### config.mk
export PLATFORM = asap7
export DESIGN_NAME = demux_route_buffer_flat
export DESIGN_NICKNAME = d
export VERILOG_FILES = /design/src/rtl/demux_route_buffer_if.sv /design/src/rtl/demux_route_buffer.sv /design/src/flat_wrapper.sv
export SDC_FILE = /design/constraint.sdc
export NUM_CORES = 1
export LEC_CHECK = 0
export BUFFER_PORTS_ARGS = -buffer_cell BUFx3_ASAP7_75t_R
export CELL_PAD_IN_SITES_DETAIL_PLACEMENT = 0
export CELL_PAD_IN_SITES_GLOBAL_PLACEMENT = 1
export CORE_MARGIN = 0.5
export CORE_UTILIZATION = 46
export CORNER = BC
export CTS_BUF_LIST = BUFx8_ASAP7_75t_R
export DETAILED_ROUTE_END_ITERATION = 10
export GPL_ROUTABILITY_DRIVEN = 0
export PLACE_DENSITY = 0.88
export SLEW_MARGIN = 20
export SYNTH_ARGS = -nofsm -noshare
export SYNTH_HDL_FRONTEND = slang
export SYNTH_SLANG_ARGS = --single-unit
### constraint.sdc
# times in ps, capacitances in fF
create_clock -name clk -period 160 [get_ports clk]
set_input_delay 40 -clock clk [delete_from_list [all_inputs] [get_ports clk]]
set_output_delay 40 -clock clk [all_outputs]
set_load 1 [all_outputs]
### src/rtl/demux_route_buffer_if.sv
// Byte-routing bus: producer side (data, select, valid/ready) and two consumer legs.
// The producer holds the master view; the route buffer holds the slave view.
interface demux_route_buffer_if #(
   parameter int WIDTH = 8,
   parameter int DEPTH = 2
);
   localparam int CW = $clog2(DEPTH + 1);

   logic [WIDTH-1:0] in;
   logic             select;
   logic             in_valid;
   logic             in_ready;
   logic [WIDTH-1:0] outA;
   logic             outA_valid;
   logic             outA_ready;
   logic [WIDTH-1:0] outB;
   logic             outB_valid;
   logic             outB_ready;
   logic [CW-1:0]    countA;
   logic [CW-1:0]    countB;

   modport master (
      output in, select, in_valid, outA_ready, outB_ready,
      input  in_ready, outA, outA_valid, outB, outB_valid, countA, countB
   );

   modport slave (
      input  in, select, in_valid, outA_ready, outB_ready,
      output in_ready, outA, outA_valid, outB, outB_valid, countA, countB
   );
endinterface

### src/rtl/demux_route_buffer.sv
// Steers each accepted byte into one of two independent FIFOs (A: select=0, B: select=1).
// Each leg shows its head word, or zero when empty; push-to-visible latency is one cycle.
module demux_route_buffer #(
   parameter int WIDTH = 8,
   parameter int DEPTH = 2
) (
   input logic                 clk,
   input logic                 reset,
   demux_route_buffer_if.slave bus
);
   localparam int CW = $clog2(DEPTH + 1);
   localparam int PW = $clog2(DEPTH);

   logic [WIDTH-1:0] head_w  [2];
   logic [CW-1:0]    count_w [2];
   logic [1:0]       full_w;
   logic [1:0]       valid_w;
   logic [1:0]       out_ready_w;

   assign out_ready_w = {bus.outB_ready, bus.outA_ready};

   // Depends only on select and registered counts: a full FIFO refuses even while popping.
   assign bus.in_ready = bus.select ? ~full_w[1] : ~full_w[0];

   generate
      for (genvar gi = 0; gi < 2; gi++) begin : g_chan
         logic [WIDTH-1:0] mem_q [DEPTH];
         logic [PW-1:0]    rd_ptr_q, rd_ptr_d;
         logic [PW-1:0]    wr_ptr_q, wr_ptr_d;
         logic [CW-1:0]    count_q, count_d;
         logic             push;
         logic             pop;

         assign full_w[gi]  = (count_q == CW'(DEPTH));
         assign valid_w[gi] = (count_q != '0);
         assign push        = bus.in_valid & (bus.select == 1'(gi)) & ~full_w[gi];
         assign pop         = valid_w[gi] & out_ready_w[gi];

         always_comb begin
            rd_ptr_d = rd_ptr_q;
            wr_ptr_d = wr_ptr_q;
            count_d  = count_q;
            if (push) begin
               wr_ptr_d = (wr_ptr_q == PW'(DEPTH - 1)) ? '0 : wr_ptr_q + PW'(1);
            end
            if (pop) begin
               rd_ptr_d = (rd_ptr_q == PW'(DEPTH - 1)) ? '0 : rd_ptr_q + PW'(1);
            end
            case ({push, pop})
               2'b10:   count_d = count_q + CW'(1);
               2'b01:   count_d = count_q - CW'(1);
               default: count_d = count_q;
            endcase
         end

         always_ff @(posedge clk) begin
            if (reset) begin
               rd_ptr_q <= '0;
               wr_ptr_q <= '0;
               count_q  <= '0;
            end else begin
               rd_ptr_q <= rd_ptr_d;
               wr_ptr_q <= wr_ptr_d;
               count_q  <= count_d;
            end
         end

         // Storage is never cleared; an empty count masks stale contents.
         always_ff @(posedge clk) begin
            if (push && !reset) begin
               mem_q[wr_ptr_q] <= bus.in;
            end
         end

         assign head_w[gi]  = valid_w[gi] ? mem_q[rd_ptr_q] : '0;
         assign count_w[gi] = count_q;
      end
   endgenerate

   assign bus.outA       = head_w[0];
   assign bus.outB       = head_w[1];
   assign bus.outA_valid = valid_w[0];
   assign bus.outB_valid = valid_w[1];
   assign bus.countA     = count_w[0];
   assign bus.countB     = count_w[1];
endmodule

### src/flat_wrapper.sv
// flat-port wrapper written by rule: the top's interface ports become plain ports
module demux_route_buffer_flat 
#(
   parameter int WIDTH = 8,
   parameter int DEPTH = 2
)
  (clk, reset, bus_in, bus_select, bus_in_valid, bus_outA_ready, bus_outB_ready, bus_in_ready, bus_outA, bus_outA_valid, bus_outB, bus_outB_valid, bus_countA, bus_countB);
  demux_route_buffer_if #(.WIDTH(WIDTH), .DEPTH(DEPTH)) bus_i ();
  input logic clk;
  input logic reset;
  input wire logic [$bits(bus_i.in)-1:0] bus_in;
  input wire logic [$bits(bus_i.select)-1:0] bus_select;
  input wire logic [$bits(bus_i.in_valid)-1:0] bus_in_valid;
  input wire logic [$bits(bus_i.outA_ready)-1:0] bus_outA_ready;
  input wire logic [$bits(bus_i.outB_ready)-1:0] bus_outB_ready;
  output wire logic [$bits(bus_i.in_ready)-1:0] bus_in_ready;
  output wire logic [$bits(bus_i.outA)-1:0] bus_outA;
  output wire logic [$bits(bus_i.outA_valid)-1:0] bus_outA_valid;
  output wire logic [$bits(bus_i.outB)-1:0] bus_outB;
  output wire logic [$bits(bus_i.outB_valid)-1:0] bus_outB_valid;
  output wire logic [$bits(bus_i.countA)-1:0] bus_countA;
  output wire logic [$bits(bus_i.countB)-1:0] bus_countB;
  assign bus_i.in = bus_in;
  assign bus_i.select = bus_select;
  assign bus_i.in_valid = bus_in_valid;
  assign bus_i.outA_ready = bus_outA_ready;
  assign bus_i.outB_ready = bus_outB_ready;
  assign bus_in_ready = bus_i.in_ready;
  assign bus_outA = bus_i.outA;
  assign bus_outA_valid = bus_i.outA_valid;
  assign bus_outB = bus_i.outB;
  assign bus_outB_valid = bus_i.outB_valid;
  assign bus_countA = bus_i.countA;
  assign bus_countB = bus_i.countB;
  demux_route_buffer #(.WIDTH(WIDTH), .DEPTH(DEPTH)) u_core (.clk(clk), .reset(reset), .bus(bus_i));
endmodule
# == Yosys cells after proc, flatten, opt, wreduce, memory -nomap -nowiden ==
# Memory sizes are Yosys's and may differ from the RTL's. A register that Yosys moved wholly into a read port is not among the register bits.
# Cells that the tools add are included.
# word_totals
reg_bits,8
word_cells,55
memories,2
in_bits,14
ram_bits,32
output_inout_bits,23
# op_classes
bitwise,9
addsub,8
reduce_logical,7
muxes,17
eq_ne,6
# memory_table
memory,depth,width,rd,rd_clocked_by_memory_dff,wr,line,text
u_core.g_chan[0].mem_q,2,8,1,1,1,demux_route_buffer.sv:27,logic [WIDTH-1:0] mem_q [DEPTH];
u_core.g_chan[1].mem_q,2,8,1,1,1,demux_route_buffer.sv:27,
# op_table
op,count
8-bit two-way mux,2
1-bit two-way mux,13
"2-bit == test, second input constant",4
2-bit one-hot mux with 2 select lines,2
2-bit nonzero test,4
1-bit bitwise AND,6
"1-bit adder, second input constant",4
"2-bit by 1-bit adder with 2-bit output, second input constant",2
"2-bit by 1-bit == test with 1-bit output, second input constant",2
"2-bit by 1-bit subtractor with 2-bit output, second input constant",2
1-bit inverter,3
1-bit logical AND,2
1-bit zero test,1

# == Logic depth before layout (Yosys ltp) ==
# Gate-level depths: netlist of run 1.
# logic_depth
depth_word,6
depth_mapped,6
ltp_nobuf,4

# == Worst setup path before layout of run 1 ==
# Ideal clock, no wire load.
# synth_path
path_type,register to output
start,register u_core.g_chan[1].count_q[0] (netlist: u_core.bus.countB[0])
end,output port bus_outB[0]
stages_incl_launch_ff,4
n_path_buf,1
required_time_ps,120.0
slack_ps,3.5
t_arrival_ps,116.5
cell_sequence,DFFHQNx1 -> NAND2x1 -> BUFx2 -> OA211x2
# synth_between
elab_chain_cells,2
# synth_rtl
item,line,text
from (decl),demux_route_buffer.sv:30,"logic [CW-1:0] count_q, count_d;"
from (signal assigned),demux_route_buffer.sv:64,count_q <= count_d;
2-bit nonzero test,demux_route_buffer.sv:35,assign valid_w[gi] = (count_q != '0);
named net bus_outB_valid,flat_wrapper.sv:20,output wire logic [$bits(bus_i.outB_valid)-1:0] bus_outB_valid;
8-bit two-way mux,demux_route_buffer.sv:75,assign head_w[gi] = valid_w[gi] ? mem_q[rd_ptr_q] : '0;
to (decl),flat_wrapper.sv:19,output wire logic [$bits(bus_i.outB)-1:0] bus_outB;
# The timed path passes the listed nets, and every way through them passes these cells.

==> results.cfg, run 1 <==
[routing]
wl_m3_um = 261
drc_errors = 0
first_pass_iters = 4
wl_m4_um = 33
vias_per_cell = 6.26
drt_iter0_drc = 50
vias = 2173
wire_per_inst_um = 1.47
wl_m2_um = 204
top_layer = M5
finalWirelength_um = 511
antenna_left = 0

[power_and_ir_drop]
p_clk_frac = 0.229
power_leakage_nw = 24.2
seqPwrFrac = 0.502
p_sw_frac = 0.275
pwr-share-comb = 0.269
powerDensity_nw_per_um2 = 32900
internal_power_uw = 893
ir_worst_vdd_uv = 6950
p_total_mw = 1.23
p_sw_uw = 339

[setup_path]
worst_r2r_startpoint = u_core.bus.countA[1]
path_max_fanout = 16
slowest_delay_ps = 39
crit_path_end_kind = output port
worstSetupStartpointType = flop
slowest_stage = DFFHQNx1
cp.arrival_ps = 147
rrSetupSlack_ps = 5
reg2reg_depth = 5
cp.required_ps = 120
critPathKind = reg -> out
r2r-end = u_core.g_chan[0].mem_q[1][2]
crit_chain = BUFx6f -> NAND2x1 -> OA211x2 -> BUFx3

[floorplanning]
ioPinCount = 37
die_w_um = 9.15
dieArea_um2 = 83.7
start_util = 0.466
die_h_um = 9.15
row_count = 30
core_um2 = 65.6

[timing]
fin_hold_ws_ps = 12.1
fmax_ghz = 5.36
maxSlewViolCount = 0
period_needed_ps = 187
worstMarginPinSlew_ps = 45.8
finalSetupTns_ps = -440
setup_viol = 22
period_share = 1.17
clock_skew_ps = 1.55
setup_ws_ps = -26.5
hold_viol = 0
slew_headroom = 0.857
rsz0062_at_grt = true

[grt]
grt_pass1_vias = 2058
gr-total-overflow = 0
track_usage = 0.0785
grt_max_degree = 17
grt_pass1_wl_um = 868

[clock_network]
cts_tree = done
cts_root_buffer = BUFx8
clockBufferDepth = 2
cts_sinks = 42
clkSlewWorstSetupHoldPaths_ps = 12
numCtsBuffers = 5
clock_latency_ps = 36
htree_levels = 2

[min_path]
holdCritPathClass = in -> reg
hold_end = u_core.g_chan[1].wr_ptr_q
holdPathStages = 2
min_from = reset

[status]
violations = setup timing
run_status = complete, but fails checks

[final_layout]
layout.nets = 300
layout_commonest_cell = BUFx3
fillCellCount = 373
areaGrowthSynthToFinish_pct = 22.5
layout_common_cells = BUFx3 (55), DFFHQNx1 (41), AOI21x1 (27), INVx1 (26), OA211x2 (23)
final_layout_size_suffix_gt1_frac = 0.467
diodes = 0
finalInstanceArea_um2 = 37.4

[logic_synthesis]
synth-seq-cells = 42
synth_nets = 248
yosysWarnings = 1
netlist_area_um2 = 30.5
syn_inst = 234
yosysUniqueCellTypes = 23
ys_seq_area_frac = 0.401
synth.avg_cell_area_um2 = 0.131

[job]
maxCapViolations = 0

[placed_design]
io_buffer_count = 36
hpwlAfterDp_um = 382
placed_area_um2 = 35.3
-- power by group through the flow --
stage / clock network (mW) / logic [mW] / registers, mW
2_1_floorplan: 0 / 0.267 / 0.625
3_3_place_gp: 0 / 0.319 / 0.631
3_5_place_dp: 0 / 0.323 / 0.631
4_1_cts: 0.284 / 0.325 / 0.620
5_1_grt: 0.296 / 0.349 / 0.624
6_report: 0.282 / 0.331 / 0.619
-- per-stage QoR --
| step | setup slack, ps | util | std cells |
|---|---|---|---|
| after floorplan | 3.46 | - | 234 |
| after global placement | 4.14 | 0.538 | 330 |
| after detailed placement | 2.88 | 0.538 | 330 |
| after CTS | -25.5 | 0.561 | 342 |
| after global routing | -30.4 | 0.570 | 347 |
| final | -26.5 | 0.570 | 347 |
-- worst max-delay path: cells and delay by family, from the launching register on --
| family | cells | cell delay (ps) |
|---|---|---|
| and+or+nand+nor | 1 | 8 |
| DFF | 1 | 39 |
| AOI/OAI and AO/OA | 1 | 27 |
| buffers and inverters | 2 | 32 |
-- routing by layer --
metal,vias up,track usage
M2,1163,0.167
M5,0,0.0210
M6,0,0
M7,-,0
M1,900,-
M3,91,0.162
M4,19,0.0298
-- logic make-up (layout without fill, tap and decap cells) --
group	after synthesis	after routing	share of synthesized area
buffers and inverters	47	100	0.110
AND/OR/NAND/NOR	46	46	0.140
XOR/XNOR	2	2	0.0105
AO/OA/AOI/OAI	97	97	0.339
flip-flops	42	42	0.401
-- registers in the layout (all words and copies together), names as in the netlist, named ones only --
| signal | flops |
|---|---|
| u_core.bus.countB | 2 |
| u_core.bus.countA | 2 |
| u_core.g_chan.mem_q | 32 |
| u_core.g_chan.rd_ptr_q | 2 |
| u_core.g_chan.wr_ptr_q | 2 |
-- what timing repair did --
item | in CTS | in global routing
hold endpoints to repair | 0 | 0
hold buffers | 0 | 0
setup buffers | 4 | 7
pin swaps | 2 | 9
setup endpoints to repair | 20 | 42
gates resized for setup | 3 | 5
-- worst max path at each step --
stage	endpoint	slack (ps)
after floorplan	bus_outB[0]	3
after global placement	u_core.g_chan[0].mem_q[0][5]	4
after detailed placement	u_core.g_chan[0].mem_q[1][4]	3
after CTS	bus_in_ready	-25
after global routing	bus_outA[2]	-30
final	bus_outA[2]	-27
-- synthesized netlist by cell type --
cell type / instances / share of area
AND4x1: 1 / 0.0033
NAND2x1: 19 / 0.054
NAND2x2: 1 / 0.0048
OA211x2: 23 / 0.088
INVx2: 1 / 0.0019
OR3x1: 2 / 0.0057
DFFHQNx1: 42 / 0.40
INVx3: 2 / 0.0048
AOI21x1: 27 / 0.10
BUFx6f: 9 / 0.043
AND2x2: 6 / 0.017
AO21x1: 22 / 0.063
NOR2x1: 2 / 0.0057
INVx5: 1 / 0.0033
INVx1: 26 / 0.037
BUFx2: 7 / 0.017
AO21x2: 14 / 0.047
AND3x1: 12 / 0.034
BUFx3: 1 / 0.0029
XNOR2x2: 2 / 0.011
AND2x4: 3 / 0.014
AO32x1: 3 / 0.011
OA21x2: 8 / 0.027
-- final cells by class --
cell class / instances / area [um^2] / area share
multi-input combinational: 145 / 15.1 / 0.402
sequential: 42 / 12.3 / 0.328
timing repair buffer: 62 / 5.83 / 0.156
tap: 60 / 1.75 / 0.0467
inverter: 30 / 1.49 / 0.0397
clock buffer: 5 / 0.875 / 0.0234
clock inverter: 3 / 0.160 / 0.00429
Power figures use the tool's default switching activity.
==> inputs of run 2 (changes only) <==
- GPL_TIMING_DRIVEN: not set -> 0
==> run 2 against run 1 <==
The run still ends with setup timing unresolved. Register-to-register slack lost 12 ps. First-iteration DRC count shrank 48%. Global-route usage grew 0.20 points. Non-clock buffer count grew 5. Sequential power is essentially flat. Routed wire length grew 9.2%. Cell area grew 6.1%. Via count grew 3.5%. Count of clock-buffer cells in the layout grew 1. Critical endpoint is now bus_outB[6].
==> results.cfg, run 2 (same netlist as run 1, synthesis figures left out) <==
[setup_path]
worstSetupStartpointType = flop
cp.arrival_ps = 152
slowest_stage = DFFHQNx1
crit_family = buffers and inverters
path_max_fanout = 4
slowest_delay_ps = 39
cp.required_ps = 120
crit_buf_inv = 3
crit_top_cell = BUFx6f
crit_path_end_kind = output port
crit_chain = BUFx6f -> BUFx6f -> NAND2x1 -> OA211x2 -> BUFx3
critPathKind = reg -> out

[timing]
finalSetupTns_ps = -608
rsz0062_at_grt = true
slew_headroom = 0.901
worstMarginPinSlew_ps = 31.6
period_needed_ps = 192
clock_skew_ps = 1.55
setup_viol = 29
fmax_ghz = 5.21
setup_ws_ps = -32.1
fin_hold_ws_ps = 12.4
period_share = 1.20
maxSlewViolCount = 0
hold_viol = 0

[floorplanning]
ioPinCount = 37
row_count = 30
core_um2 = 65.6
dieArea_um2 = 83.7
start_util = 0.466
die_w_um = 9.15
die_h_um = 9.15

[final_layout]
final_layout_size_suffix_gt1_frac = 0.500
layout_common_cells = BUFx3 (42), DFFHQNx1 (39), AOI21x1 (27), INVx1 (24), OA211x2 (23)
areaGrowthSynthToFinish_pct = 30.0
final_util = 0.605
multi_input_area_um2 = 15.5
stdcell_count = 354
diodes = 0
layout.nets = 307
largest_reg_flops = 32
fillCellCount = 355
layout_commonest_cell = BUFx3
regMostFlops = u_core.g_chan.mem_q
seqCellArea_um2 = 12.3

[clock_network]
clkSlewWorstSetupHoldPaths_ps = 12
clock_latency_ps = 37
clockBufferDepth = 2
htree_levels = 2
cts_tree = done
cts_sinks = 42
numCtsBuffers = 5
cts_root_buffer = BUFx8

[routing]
drc_errors = 0
drt_iter0_drc = 26
vias = 2248
finalWirelength_um = 558
antenna_left = 0
first_pass_iters = 3
vias_per_cell = 6.35
wire_per_inst_um = 1.58

[grt]
track_usage = 0.0806
grt_pass1_wl_um = 889
gr-total-overflow = 0
grt_pass1_vias = 2155
grt_max_degree = 14

[placed_design]
hpwlAfterDp_um = 375
numPlacedInstances = 327
io_buffer_count = 33

[job]
maxCapViolations = 0

[power_and_ir_drop]
ir_worst_vdd_uv = 7740
power_leakage_nw = 28.0
powerDensity_nw_per_um2 = 32600
p_total_mw = 1.29

[status]
run_status = complete, but fails checks
violations = setup timing

[min_path]
holdCritPathClass = in -> reg
==> run 2: cell types whose count changed in the layout (fill, tap and decap cells not counted), sizes merged <==
cell | before | now
BUF | 67 | 73
NAND2 | 20 | 22
INV | 33 | 32
==> run 2: path summary, 6_finish.rpt <==
check | from | to | slack, ps | depth (start not counted)
max reg2reg | u_core.bus.countA[1] | u_core.g_chan[0].mem_q[0][2] | -7 | 6
max | flop | bus_outB[6] | -32 | 5
min reg2reg | u_core.g_chan[0].mem_q[1][2] | u_core.g_chan[0].mem_q[1][2] | 46 | 2
min | reset | u_core.g_chan[1].wr_ptr_q | 12 | 2
==> run 2: report_power, final <==
group          internal [mW]  switching, mW
sequential             0.552         0.0681
combinational          0.211          0.146
clock                  0.175          0.141
==> run 2: stage by stage <==
stage | worst slack [ps] | instance area (um^2)
6_report | -32.1 | 39.7
5_1_grt | -35.6 | 39.7
4_1_cts | -30.3 | 38.5
3_5_place_dp | -17.6 | 35.2
3_3_place_gp | -17.5 | 35.2
2_1_floorplan | 3.46 | 30.5
==> run 2: worst reg2reg max path: cells and delay by family, from the launching register on <==
kind                   cells  stage delay (ps)
AND/OR/NAND/NOR            1               19
flip-flops                 1               53
AO/OA/AOI/OAI              2               41
buffers and inverters      3               51
==> run 2: area by class of cell <==
cell class	instances	share of cell area
buffer	15	0.0577
inverter	30	0.0389
tap	60	0.0441
clock buffer	6	0.0264
clock inverter	2	0.00367
multi-input combinational	147	0.391
sequential	42	0.310
timing repair buffer	52	0.129
==> run 2: repair_timing <==
action,in CTS,in global routing
hold buffers,0,0
endpoints found under the setup margin,20,31
gates cloned,2,2
resized for setup,27,11
pin swaps,17,13
endpoints found under the hold margin,0,0
setup buffers,11,6
==> run 2: routing by layer <==
| metal | GRT usage | wire length, um | vias up |
|---|---|---|---|
| M7 | 0 | 0 | - |
| M6 | 0 | 0 | 0 |
| M5 | 0.0240 | 15 | 0 |
| M4 | 0.0245 | 34 | 24 |
| M3 | 0.164 | 278 | 103 |
| M2 | 0.178 | 230 | 1205 |
| M1 | - | - | 916 |
